<file path="config.mk">
export PLATFORM = asap7
export DESIGN_NAME = acc_seq_ctrl_flat
export DESIGN_NICKNAME = d
export VERILOG_FILES = /design/src/rtl/acc_seq_ctrl_if.sv /design/src/rtl/acc_seq_ctrl.sv /design/src/flat_wrapper.sv
export SDC_FILE = /design/constraint.sdc
export NUM_CORES = 1
export LEC_CHECK = 0
export BUFFER_PORTS_ARGS = -buffer_cell BUFx2_ASAP7_75t_R
export CAP_MARGIN = 15
export CORE_UTILIZATION = 30
export CORNER = BC
export CTS_CLUSTER_DIAMETER = 15
export DETAILED_ROUTE_END_ITERATION = 10
export GPL_ROUTABILITY_DRIVEN = 0
export HOLD_SLACK_MARGIN = 6.0
export PLACE_DENSITY = 0.53
export SYNTH_ARGS = -nofsm -noshare
export SYNTH_HDL_FRONTEND = slang
export SYNTH_SLANG_ARGS = --single-unit
export TNS_END_PERCENT = 100
</file>
<file path="constraint.sdc">
# times in ps, capacitances in fF
create_clock -name clock -period 370 [get_ports clock]
set_input_delay 18.5 -clock clock [delete_from_list [all_inputs] [get_ports clock]]
set_output_delay 18.5 -clock clock [all_outputs]
set_load 1 [all_outputs]
</file>
<file path="src/rtl/acc_seq_ctrl_if.sv">
// Memory and datapath bus between the accumulator sequencer and its environment.
// The master side is the sequencer; the slave side is the memory + ALU/accumulator.
interface acc_seq_ctrl_if #(
  parameter int unsigned ADDR_W = 5
) ();
  logic [ADDR_W-1:0] mem_addr;
  logic              mem_rd;
  logic              mem_wr;
  logic [7:0]        mem_rdata;
  logic [2:0]        alu_op;
  logic              acc_update;
  logic              acc_zero;

  modport master (
    output mem_addr, mem_rd, mem_wr, alu_op, acc_update,
    input  mem_rdata, acc_zero
  );

  modport slave (
    input  mem_addr, mem_rd, mem_wr, alu_op, acc_update,
    output mem_rdata, acc_zero
  );
endinterface

</file>
<file path="src/rtl/acc_seq_ctrl.sv">
// Instruction sequencer for the 8-bit accumulator datapath: fetch/decode/execute
// FSM owning the PC and IR. Outputs depend on state and IR only.
module acc_seq_ctrl #(
  parameter int unsigned          ADDR_W   = 5,
  parameter logic [ADDR_W-1:0]    RESET_PC = '0
) (
  input  logic              clock,
  input  logic              reset,
  input  logic              start,
  acc_seq_ctrl_if.master    bus,
  output logic [ADDR_W-1:0] pc,
  output logic              busy,
  output logic              halted
);

  localparam logic [2:0] StIdle    = 3'd0;
  localparam logic [2:0] StFetch   = 3'd1;
  localparam logic [2:0] StDecode  = 3'd2;
  localparam logic [2:0] StOperand = 3'd3;
  localparam logic [2:0] StExec    = 3'd4;
  localparam logic [2:0] StHalt    = 3'd5;

  localparam logic [2:0] OpHlt = 3'b000;
  localparam logic [2:0] OpSkz = 3'b001;
  localparam logic [2:0] OpAdd = 3'b010;
  localparam logic [2:0] OpAnd = 3'b011;
  localparam logic [2:0] OpXor = 3'b100;
  localparam logic [2:0] OpLda = 3'b101;
  localparam logic [2:0] OpSto = 3'b110;
  localparam logic [2:0] OpJmp = 3'b111;

  logic [2:0]        state_q, state_d;
  logic [ADDR_W-1:0] pc_q, pc_d;
  logic [7:0]        ir_q, ir_d;
  logic [2:0]        op;
  logic [ADDR_W-1:0] operand;
  logic              is_data_op;

  // Operand field is the low ADDR_W bits of IR (ADDR_W must not exceed 8).
  assign op         = ir_q[7:5];
  assign operand    = ir_q[ADDR_W-1:0];
  assign is_data_op = (op == OpAdd) || (op == OpAnd) || (op == OpXor) || (op == OpLda);

  always_comb begin
    state_d = state_q;
    pc_d    = pc_q;
    ir_d    = ir_q;
    case (state_q)
      StIdle, StHalt: begin
        if (start) state_d = StFetch;
      end
      StFetch: state_d = StDecode;
      StDecode: begin
        ir_d = bus.mem_rdata;
        pc_d = pc_q + ADDR_W'(1);
        unique case (bus.mem_rdata[7:5])
          OpHlt:                      state_d = StHalt;
          OpAdd, OpAnd, OpXor, OpLda: state_d = StOperand;
          default:                    state_d = StExec;
        endcase
      end
      StOperand: state_d = StExec;
      StExec: begin
        state_d = StFetch;
        if (op == OpSkz && bus.acc_zero) pc_d = pc_q + ADDR_W'(1);
        if (op == OpJmp)                 pc_d = operand;
      end
      default: state_d = StIdle;
    endcase
  end

  always_ff @(posedge clock or posedge reset) begin
    if (reset) begin
      state_q <= StIdle;
      pc_q    <= RESET_PC;
      ir_q    <= 8'h00;
    end else begin
      state_q <= state_d;
      pc_q    <= pc_d;
      ir_q    <= ir_d;
    end
  end

  always_comb begin
    bus.mem_addr   = pc_q;
    bus.mem_rd     = 1'b0;
    bus.mem_wr     = 1'b0;
    bus.alu_op     = 3'b000;
    bus.acc_update = 1'b0;
    case (state_q)
      StFetch: bus.mem_rd = 1'b1;
      StOperand: begin
        bus.mem_rd   = 1'b1;
        bus.mem_addr = operand;
        bus.alu_op   = op;
      end
      StExec: begin
        bus.alu_op     = op;
        bus.acc_update = is_data_op;
        if (op == OpSto) begin
          bus.mem_wr   = 1'b1;
          bus.mem_addr = operand;
        end
      end
      default: ;
    endcase
  end

  assign pc     = pc_q;
  assign busy   = (state_q == StFetch) || (state_q == StDecode) ||
                  (state_q == StOperand) || (state_q == StExec);
  assign halted = (state_q == StHalt);

endmodule

</file>
<file path="src/flat_wrapper.sv">
// flat-port wrapper written by rule: the top's interface ports become plain ports
module acc_seq_ctrl_flat 
#(
  parameter int unsigned          ADDR_W   = 5,
  parameter logic [ADDR_W-1:0]    RESET_PC = '0
)
  (clock, reset, start, pc, busy, halted, bus_mem_addr, bus_mem_rd, bus_mem_wr, bus_alu_op, bus_acc_update, bus_mem_rdata, bus_acc_zero);
  acc_seq_ctrl_if #(.ADDR_W(ADDR_W)) bus_i ();
  input  logic clock;
  input  logic reset;
  input  logic start;
  output logic [ADDR_W-1:0] pc;
  output logic busy;
  output logic halted;
  output wire logic [$bits(bus_i.mem_addr)-1:0] bus_mem_addr;
  output wire logic [$bits(bus_i.mem_rd)-1:0] bus_mem_rd;
  output wire logic [$bits(bus_i.mem_wr)-1:0] bus_mem_wr;
  output wire logic [$bits(bus_i.alu_op)-1:0] bus_alu_op;
  output wire logic [$bits(bus_i.acc_update)-1:0] bus_acc_update;
  input wire logic [$bits(bus_i.mem_rdata)-1:0] bus_mem_rdata;
  input wire logic [$bits(bus_i.acc_zero)-1:0] bus_acc_zero;
  assign bus_mem_addr = bus_i.mem_addr;
  assign bus_mem_rd = bus_i.mem_rd;
  assign bus_mem_wr = bus_i.mem_wr;
  assign bus_alu_op = bus_i.alu_op;
  assign bus_acc_update = bus_i.acc_update;
  assign bus_i.mem_rdata = bus_mem_rdata;
  assign bus_i.acc_zero = bus_acc_zero;
  acc_seq_ctrl #(.ADDR_W(ADDR_W), .RESET_PC(RESET_PC)) u_core (.clock(clock), .reset(reset), .start(start), .bus(bus_i), .pc(pc), .busy(busy), .halted(halted));
endmodule
</file>
Yosys cells after proc, flatten, opt, wreduce, memory -nomap -nowiden
Cells that the tools add are included.
- output and inout bits: 18
- bits in registers: 16
- word-level logic and storage cells: 50
- reduce and logical (&&, ||, !) cells: 15
- add/subtract/negate cells: 1
- equality and inequality tests: 18
- mux-type cells: 13
- operator list (operator ; number):
    $eq 3x3->1 const B ; 8
    $pmux 5 s2 ; 2
    $eq 3x2->1 const B ; 6
    $mux 5 ; 3
    $pmux 3 s5 ; 1
    $eq 3x1->1 const B ; 2
    $logic_not 3->1 ; 2
    $logic_or 1x1->1 ; 6
    $mux 3 ; 2
    $pmux 3 s2 ; 1
    $reduce_or 2->1 ; 3
    $add 5x1->5 const B ; 1
    $mux 1 ; 4
    $reduce_or 4->1 ; 1
    $ne 3x1->1 const B ; 1
    $ne 2x2->1 const B ; 1
    $reduce_and 2->1 ; 1
    $reduce_bool 2->1 ; 1
    $logic_and 1x1->1 ; 1

Depth between registers and ports, before layout
Gate-level depths: netlist of the first run.
- word-level depth: 5
- mapped depth: 7

Least setup slack after synthesis of the first run
No wires, ideal clock.
- path kind: register to register
- start point: register u_core.state_q[0]
- end point: register u_core.pc_q[2], in the netlist u_core.pc[2]
- clock period less this slack: 176.6 ps
- required time: 355.2 ps
- path slack: 193.4 ps
- arrival: 161.7 ps
- path buffers: 2
- cell stages (with the launch flop): 8
- cells stage by stage: DFFASRHQNx1 > BUFx6f > INVx1 > OR3x1 > BUFx6f > OAI21x1 > AND4x1 > AO221x2
- word-level cells in the longest chain between the ends: 3
- RTL lines (what ; line ; text):
    start: declaration ; acc_seq_ctrl.sv:32 ; logic [2:0] state_q, state_d;
    start signal: assignment ; acc_seq_ctrl.sv:74 ; state_q <= StIdle;
    start signal: assignment ; acc_seq_ctrl.sv:78 ; state_q <= state_d;
    $eq 3x3->1 or $eq 3x2->1 (tied branches) ; acc_seq_ctrl.sv:48 ; case (state_q)
    $ne 3x1->1 (no line) or $reduce_bool 2->1 (tied branches) ; n/a ;
    $reduce_and 2->1 (no line) ; n/a ;
    end signal: assignment ; acc_seq_ctrl.sv:79 ; pc_q <= pc_d;
    end: declaration ; acc_seq_ctrl.sv:33 ; logic [ADDR_W-1:0] pc_q, pc_d;
Several ways; a longest one is shown, not always the timed one.
A chain may end at the register's enable or synchronous reset.

Worst setup path in the final report of the first run
Ends and elaborated chain as after synthesis.

==> results of run 1 <==
[final cells by class]
class / instances / area share
Multi-Input combinational cell: 81 / 0.409
Timing Repair Buffer: 38 / 0.136
Tie cell: 16 / 0.0343
Sequential cell: 16 / 0.297
Clock buffer: 4 / 0.0193
Inverter: 14 / 0.0307
Tap cell: 52 / 0.0743
[sequential cells by signal, indices dropped and copies added (netlist names)]
name / cells
u_core.ir_q: 8
u_core.state_q: 3
u_core.pc: 5
[per-layer routing]
metal | GRT usage | wire length (µm) | vias up
M7 | 0 | 0 | -
M6 | 0 | 0 | 0
M5 | 0.0328 | 26 | 0
M4 | 0.0136 | 16 | 24
M3 | 0.0836 | 141 | 47
M2 | 0.103 | 132 | 643
M1 | - | - | 485
[cells in the final DEF, fill, tap and decap left out, types with 3 or more instances in the layout]
cell type / Yosys / final
AND2x2: 4 / 4
AND3x1: 4 / 4
BUFx2: 1 / 41
TIEHIx1: 1 / 16
OR3x1: 3 / 3
OAI21x1: 3 / 3
NOR2x1: 7 / 7
NAND2x1: 16 / 16
AO21x1: 5 / 5
INVx1: 13 / 13
OA21x2: 16 / 16
DFFASRHQNx1: 16 / 16
[worst min-delay path by stage]
stage,cells after the start,end,slack [ps],startpoint
after floorplan,1,u_core.ir_q[6],23,bus_mem_rdata[6]
after global placement,2,u_core.ir_q[2],35,bus_mem_rdata[2]
after detailed placement,2,u_core.ir_q[0],35,bus_mem_rdata[0]
after CTS,2,u_core.ir_q[4],6,reset
after global routing,2,u_core.ir_q[4],7,reset
final,2,u_core.ir_q[4],5,reset
[repair_timing]
action | 4_1_cts | 5_1_grt
resized for setup | 0 | 0
hold buffers | 9 | 0
hold endpoints to repair | 9 | 0
[report_power, final]
| group | internal (mW) | switching (mW) | total (mW) |
|---|---|---|---|
| clock | 0.0231 | 0.0218 | 0.0449 |
| combinational | 0.153 | 0.120 | 0.274 |
| sequential | 0.114 | 0.0563 | 0.170 |
| total | 0.290 | 0.199 | 0.488 |
[cells by family (layout without fill, tap and decap cells)]
kind of cell,count (synthesis),in the layout,share of synthesized area
simple gates,44,44,0.254
other cells,1,16,0.00274
xor+xnor,3,3,0.0301
compound gates,34,34,0.238
flops,16,16,0.380
buf+inv,22,56,0.0950
[worst max-delay path: stages, from the launching register on]
cell and delay [ps]:
DFFASRHQNx1 71, INVx1 22, OR3x1 67, OAI21x1 32, AND4x1 26, AO221x2 16
==> impl_metrics.prom, run 1 <==
# TYPE chip_impl_metric gauge
chip_impl_metric{name="placeableCoreArea",unit="µm²"} 50.8
chip_impl_metric{name="fin_area",unit="µm²"} 20.4
chip_impl_info{name="worst_setup_path_endpoint",value="u_core.pc[2]"} 1
chip_impl_metric{name="fp.dieW",unit="µm"} 9.29
chip_impl_metric{name="power.density_cell_area",unit="nW/µm²"} 23900
chip_impl_info{name="grt_setup_unrepaired",value="no"} 1
chip_impl_metric{name="max-cap-violations",unit=""} 0
chip_impl_info{name="dominantRegCellSynth",value="DFFASRHQNx1"} 1
chip_impl_metric{name="max_slew_headroom_at_the_worst_pin",unit=""} 0.615
chip_impl_metric{name="multi_input_comb_area",unit="µm²"} 8.34
chip_impl_metric{name="drc",unit=""} 0
chip_impl_metric{name="antenna_violating_nets_post_route",unit=""} 0
chip_impl_metric{name="fin_total_pwr",unit="mW"} 0.488
chip_impl_metric{name="tritoncts_num_sinks",unit=""} 16
chip_impl_metric{name="rows",unit=""} 26
chip_impl_info{name="run_status",value="complete, no violations"} 1
chip_impl_info{name="synth.top_cells.by_count",value="16 x DFFASRHQNx1, 16 x NAND2x1, 16 x OA21x2"} 1
chip_impl_metric{name="half_perimeter_wire_length_after_placement",unit="µm"} 249
chip_impl_metric{name="full_die_area",unit="µm²"} 86.4
chip_impl_metric{name="timing.critical_path.fanout_max",unit=""} 19
chip_impl_metric{name="wire_length_of_the_first_global_routing_pass",unit="µm"} 517
chip_impl_metric{name="synth.distinct_cells",unit=""} 32
chip_impl_metric{name="fin_worst_hold_slack",unit="ps"} 4.91
chip_impl_metric{name="synthToLayoutAreaGrowth",unit="%"} 27.9
chip_impl_metric{name="grt_start_max_net_pins",unit=""} 20
chip_impl_info{name="hold_path.class",value="primary input to async pin"} 1
chip_impl_metric{name="seqCellArea",unit="µm²"} 6.07
chip_impl_metric{name="reg2regPathDepth",unit=""} 5
chip_impl_info{name="clockRootBuffer",value="BUFx2"} 1
chip_impl_metric{name="timing.setup.tns",unit="ps"} 0
chip_impl_info{name="leading_post_synthesis_cells_by_cell_area",value="DFFASRHQNx1 38%, OA21x2 10%, NAND2x1 8.8%, NOR2x1 3.8%, INVx1 3.6%"} 1
chip_impl_metric{name="drv_slew",unit=""} 0
chip_impl_metric{name="synth_top_area_share",unit=""} 0.380
chip_impl_metric{name="detail_route.iter0.violations",unit=""} 29
chip_impl_metric{name="grt_overflow_total",unit=""} 0
chip_impl_metric{name="finalSetupViolCount",unit=""} 0
chip_impl_metric{name="utilization",unit=""} 0.402
chip_impl_metric{name="syn-instance-count",unit=""} 120
chip_impl_metric{name="place_inst",unit=""} 208
chip_impl_metric{name="via_per_inst",unit=""} 5.43
chip_impl_metric{name="vias",unit=""} 1199
chip_impl_metric{name="clock_latency",unit="ps"} 33
chip_impl_metric{name="drt-wirelength-per-cell",unit="µm"} 1.43
chip_impl_metric{name="skew",unit="ps"} 2.02
chip_impl_metric{name="post-route-period-util",unit=""} 0.676
chip_impl_info{name="worstSetupStartpointType",value="register"} 1
chip_impl_metric{name="ys_async_sr_fraction",unit=""} 1.00
chip_impl_metric{name="power.ir.vdd_worst",unit="µV"} 3190
chip_impl_metric{name="leakage",unit="nW"} 10.2
chip_impl_metric{name="timing.final.crit_period",unit="ps"} 250
chip_impl_metric{name="global_route.usage.total",unit=""} 0.0471
chip_impl_metric{name="num-nets-final",unit=""} 182
chip_impl_metric{name="firstDrtPassIters",unit=""} 2
chip_impl_metric{name="finalWorstSetupSlack",unit="ps"} 120
chip_impl_metric{name="layout.filler_cells",unit=""} 285
chip_impl_metric{name="post_dp_cell_area",unit="µm²"} 19.4
chip_impl_info{name="crit-reg2reg-launch",value="u_core.state_q[0]"} 1
chip_impl_metric{name="clock_slew_at_reported_path_ffs",unit="ps"} 22
chip_impl_metric{name="finalWirelength",unit="µm"} 316
chip_impl_metric{name="hold_violations",unit=""} 0
chip_impl_metric{name="syn-cell-area",unit="µm²"} 16.0
chip_impl_metric{name="number_of_h_tree_levels",unit=""} 1
chip_impl_metric{name="cts_buffers",unit=""} 3
chip_impl_metric{name="worst_ep_required_time",unit="ps"} 391
chip_impl_metric{name="post_cts.repair.setup_buffers",unit=""} 0
chip_impl_metric{name="clock_path_buffers",unit=""} 2
chip_impl_metric{name="ys_ff_latch",unit=""} 16
chip_impl_metric{name="dp_slack",unit="ps"} 123
chip_impl_info{name="yosys.area.top_type",value="DFFASRHQNx1"} 1
chip_impl_metric{name="first_global_vias",unit=""} 1124
chip_impl_metric{name="initial_core_util",unit=""} 0.314
chip_impl_info{name="endpoint_type_of_the_worst_setup_path",value="register"} 1
chip_impl_metric{name="cp.arrival",unit="ps"} 271
chip_impl_info{name="tritoncts",value="done"} 1
chip_impl_metric{name="timing.fmax",unit="MHz"} 4000
chip_impl_info{name="crit_type",value="register to register"} 1
chip_impl_metric{name="synth.yosys.warnings",unit=""} 1
chip_impl_metric{name="setup.reg_to_reg.worst_slack",unit="ps"} 120
chip_impl_metric{name="antennaDiodeCount",unit=""} 0
chip_impl_metric{name="seq_area_frac_synth",unit=""} 0.380
chip_impl_metric{name="drive_above_1_share",unit=""} 0.438
chip_impl_info{name="crit_path_start",value="u_core.state_q[0]"} 1
chip_impl_metric{name="chipHeight",unit="µm"} 9.29
chip_impl_metric{name="port_buffers",unit=""} 29
chip_impl_metric{name="boundaryPins",unit=""} 30
chip_impl_info{name="rr_endpoint",value="u_core.pc[2]"} 1
chip_impl_metric{name="final_cells",unit=""} 221
chip_impl_metric{name="synth_area_per_cell",unit="µm²"} 0.133
chip_impl_metric{name="tightestPinTransition",unit="ps"} 123
Power figures use the tool's default switching activity.
==> inputs of run 2 (changes only) <==
Clock period 370 ps to 230 ps, I/O delays scaled along.
==> impl_metrics.prom, run 2 (synthesis results as in run 1) <==
# TYPE chip_impl_metric gauge
chip_impl_metric{name="number_of_h_tree_levels",unit=""} 1
chip_impl_info{name="layout.cells.most_common",value="BUFx2"} 1
chip_impl_metric{name="wire_length_of_the_first_global_routing_pass",unit="µm"} 542
chip_impl_metric{name="full_die_area",unit="µm²"} 86.4
chip_impl_info{name="max_flop_register",value="u_core.ir_q"} 1
chip_impl_metric{name="half_perimeter_wire_length_after_placement",unit="µm"} 260
chip_impl_metric{name="power.density_cell_area",unit="nW/µm²"} 36900
chip_impl_metric{name="num-nets-final",unit=""} 195
chip_impl_info{name="endpoint_type_of_the_worst_setup_path",value="primary output"} 1
chip_impl_metric{name="hold_violations",unit=""} 0
chip_impl_metric{name="largest_register_ff_count",unit=""} 8
chip_impl_info{name="crit_type",value="register to primary output"} 1
chip_impl_info{name="final_cell_mix",value="49 x BUFx2, 16 x NAND2x1, 16 x OA21x2, 16 x DFFASRHQNx1, 16 x TIEHIx1"} 1
chip_impl_info{name="crit-reg2reg-launch",value="u_core.state_q[0]"} 1
chip_impl_metric{name="route.layer.m2.wl",unit="µm"} 123
chip_impl_metric{name="drv_slew",unit=""} 0
chip_impl_info{name="run_status",value="complete, no violations"} 1
chip_impl_metric{name="post-route-period-util",unit=""} 0.951
chip_impl_metric{name="worst_hold_path.num_cells",unit=""} 3
chip_impl_metric{name="utilization",unit=""} 0.418
chip_impl_metric{name="antennaDiodeCount",unit=""} 0
chip_impl_metric{name="initial_core_util",unit=""} 0.314
chip_impl_metric{name="via_per_inst",unit=""} 5.52
chip_impl_metric{name="skew",unit="ps"} 2.43
chip_impl_metric{name="timing.final.crit_period",unit="ps"} 219
chip_impl_metric{name="reg2regPathDepth",unit=""} 6
chip_impl_metric{name="setup.reg_to_reg.worst_slack",unit="ps"} 35
chip_impl_metric{name="layout.filler_cells",unit=""} 285
chip_impl_metric{name="drt-wirelength-per-cell",unit="µm"} 1.37
chip_impl_metric{name="finalSetupViolCount",unit=""} 0
chip_impl_metric{name="firstDrtPassIters",unit=""} 2
chip_impl_metric{name="boundaryPins",unit=""} 30
chip_impl_metric{name="clock_path_buffers",unit=""} 2
chip_impl_metric{name="fp.dieW",unit="µm"} 9.29
chip_impl_metric{name="port_buffers",unit=""} 29
chip_impl_metric{name="drc",unit=""} 0
chip_impl_metric{name="global_route.usage.total",unit=""} 0.0485
chip_impl_metric{name="cts_buffers",unit=""} 3
chip_impl_metric{name="chipHeight",unit="µm"} 9.29
chip_impl_metric{name="timing.critical_path.fanout_max",unit=""} 8
chip_impl_metric{name="detail_route.iter0.violations",unit=""} 31
chip_impl_info{name="clockRootBuffer",value="BUFx2"} 1
chip_impl_metric{name="place_inst",unit=""} 211
chip_impl_metric{name="grt_start_max_net_pins",unit=""} 18
chip_impl_metric{name="placeableCoreArea",unit="µm²"} 50.8
chip_impl_metric{name="grt_overflow_total",unit=""} 0
chip_impl_metric{name="drive_above_1_share",unit=""} 0.475
chip_impl_metric{name="route.m3.wl",unit="µm"} 150
chip_impl_metric{name="clock_slew_at_reported_path_ffs",unit="ps"} 20
chip_impl_metric{name="rows",unit=""} 26
chip_impl_info{name="hold_path.class",value="primary input to register"} 1
chip_impl_metric{name="max-cap-violations",unit=""} 0
chip_impl_metric{name="antenna_violating_nets_post_route",unit=""} 0
chip_impl_info{name="worstSetupStartpointType",value="register"} 1
chip_impl_metric{name="timing.fmax",unit="MHz"} 4570
chip_impl_metric{name="timing.setup.tns",unit="ps"} 0
chip_impl_info{name="tritoncts",value="done"} 1
chip_impl_metric{name="leakage",unit="nW"} 10.9
chip_impl_metric{name="vias",unit=""} 1287
chip_impl_metric{name="cp.arrival",unit="ps"} 207
chip_impl_metric{name="final_cells",unit=""} 233
chip_impl_info{name="grt_setup_unrepaired",value="no"} 1
chip_impl_info{name="rr_endpoint",value="u_core.ir_q[3]"} 1
chip_impl_metric{name="clock_latency",unit="ps"} 32
chip_impl_metric{name="finalWirelength",unit="µm"} 319
chip_impl_metric{name="max_slew_headroom_at_the_worst_pin",unit=""} 0.698
chip_impl_metric{name="worst_ep_required_time",unit="ps"} 219
chip_impl_metric{name="power.ir.vdd_worst",unit="µV"} 5440
chip_impl_metric{name="tightestPinTransition",unit="ps"} 96.7
chip_impl_info{name="whs_endpoint",value="u_core.ir_q[6]"} 1
chip_impl_metric{name="m4WireLength",unit="µm"} 22
chip_impl_metric{name="synthToLayoutAreaGrowth",unit="%"} 33.2
chip_impl_info{name="hp-start",value="bus_mem_rdata[6]"} 1
chip_impl_metric{name="first_global_vias",unit=""} 1257
chip_impl_metric{name="tritoncts_num_sinks",unit=""} 16
-- run 2: cell type report --
type	count	area (µm²)	share of cell area
Tie cell	16	0.700	0.0329
Inverter	14	0.627	0.0295
Tap cell	52	1.52	0.0713
Sequential cell	16	6.07	0.285
Multi-Input combinational cell	81	8.34	0.392
Clock buffer	3	0.219	0.0103
Timing Repair Buffer	51	3.79	0.178
-- run 2: where the power goes --
part	internal [mW]	switching, mW
registers	0.183	0.0826
logic	0.261	0.210
clock network	0.0178	0.0306
-- run 2: what timing repair did --
item	in CTS	in global routing
resized for setup	0	0
hold buffers	17	0
endpoints found under the hold margin	26	0
setup buffers	0	2
setup endpoints to repair	0	5
-- run 2: layer usage --
layer | vias to the layer above | part of all wire | global-route usage
M3 | 59 | 0.47 | 0.0934
M5 | 0 | 0.069 | 0.0313
M4 | 24 | 0.069 | 0.0117
M6 | 0 | 0 | 0
M7 | - | 0 | 0
M2 | 694 | 0.39 | 0.102
M1 | 510 | - | -
-- run 2: critical path, stage by stage, from the launching register on --
cell	delay [ps]
DFFASRHQNx1	58
NAND2x2	21
OR5x1	27
OAI21x1	25
NAND2x1	14
OA21x2	17
BUFx2	13
-- run 2: worst max-delay path by stage --
stage,startpoint,endpoint,slack (ps),depth (start not counted)
floorplan,u_core.state_q[0],u_core.pc[2],53,7
global placement,u_core.state_q[0],u_core.pc[1],37,5
detailed placement,u_core.state_q[0],u_core.pc[1],36,5
CTS,u_core.state_q[0],bus_mem_addr[0],2,6
global route,u_core.state_q[1],bus_mem_addr[0],4,6
finish,u_core.state_q[1],bus_mem_addr[0],11,6
-- run 2: through the flow --
stage	hold slack (ps)	power [mW]	instance area, µm²	worst slack [ps]
after detailed placement	27.9	0.727	19.6	35.6
after global routing	8.80	0.820	21.3	3.74
after CTS	8.28	0.782	21.1	1.65
after global placement	27.9	0.722	19.6	37.5
final	9.27	0.785	21.3	11.4
after floorplan	16.4	0.645	16.6	53.4
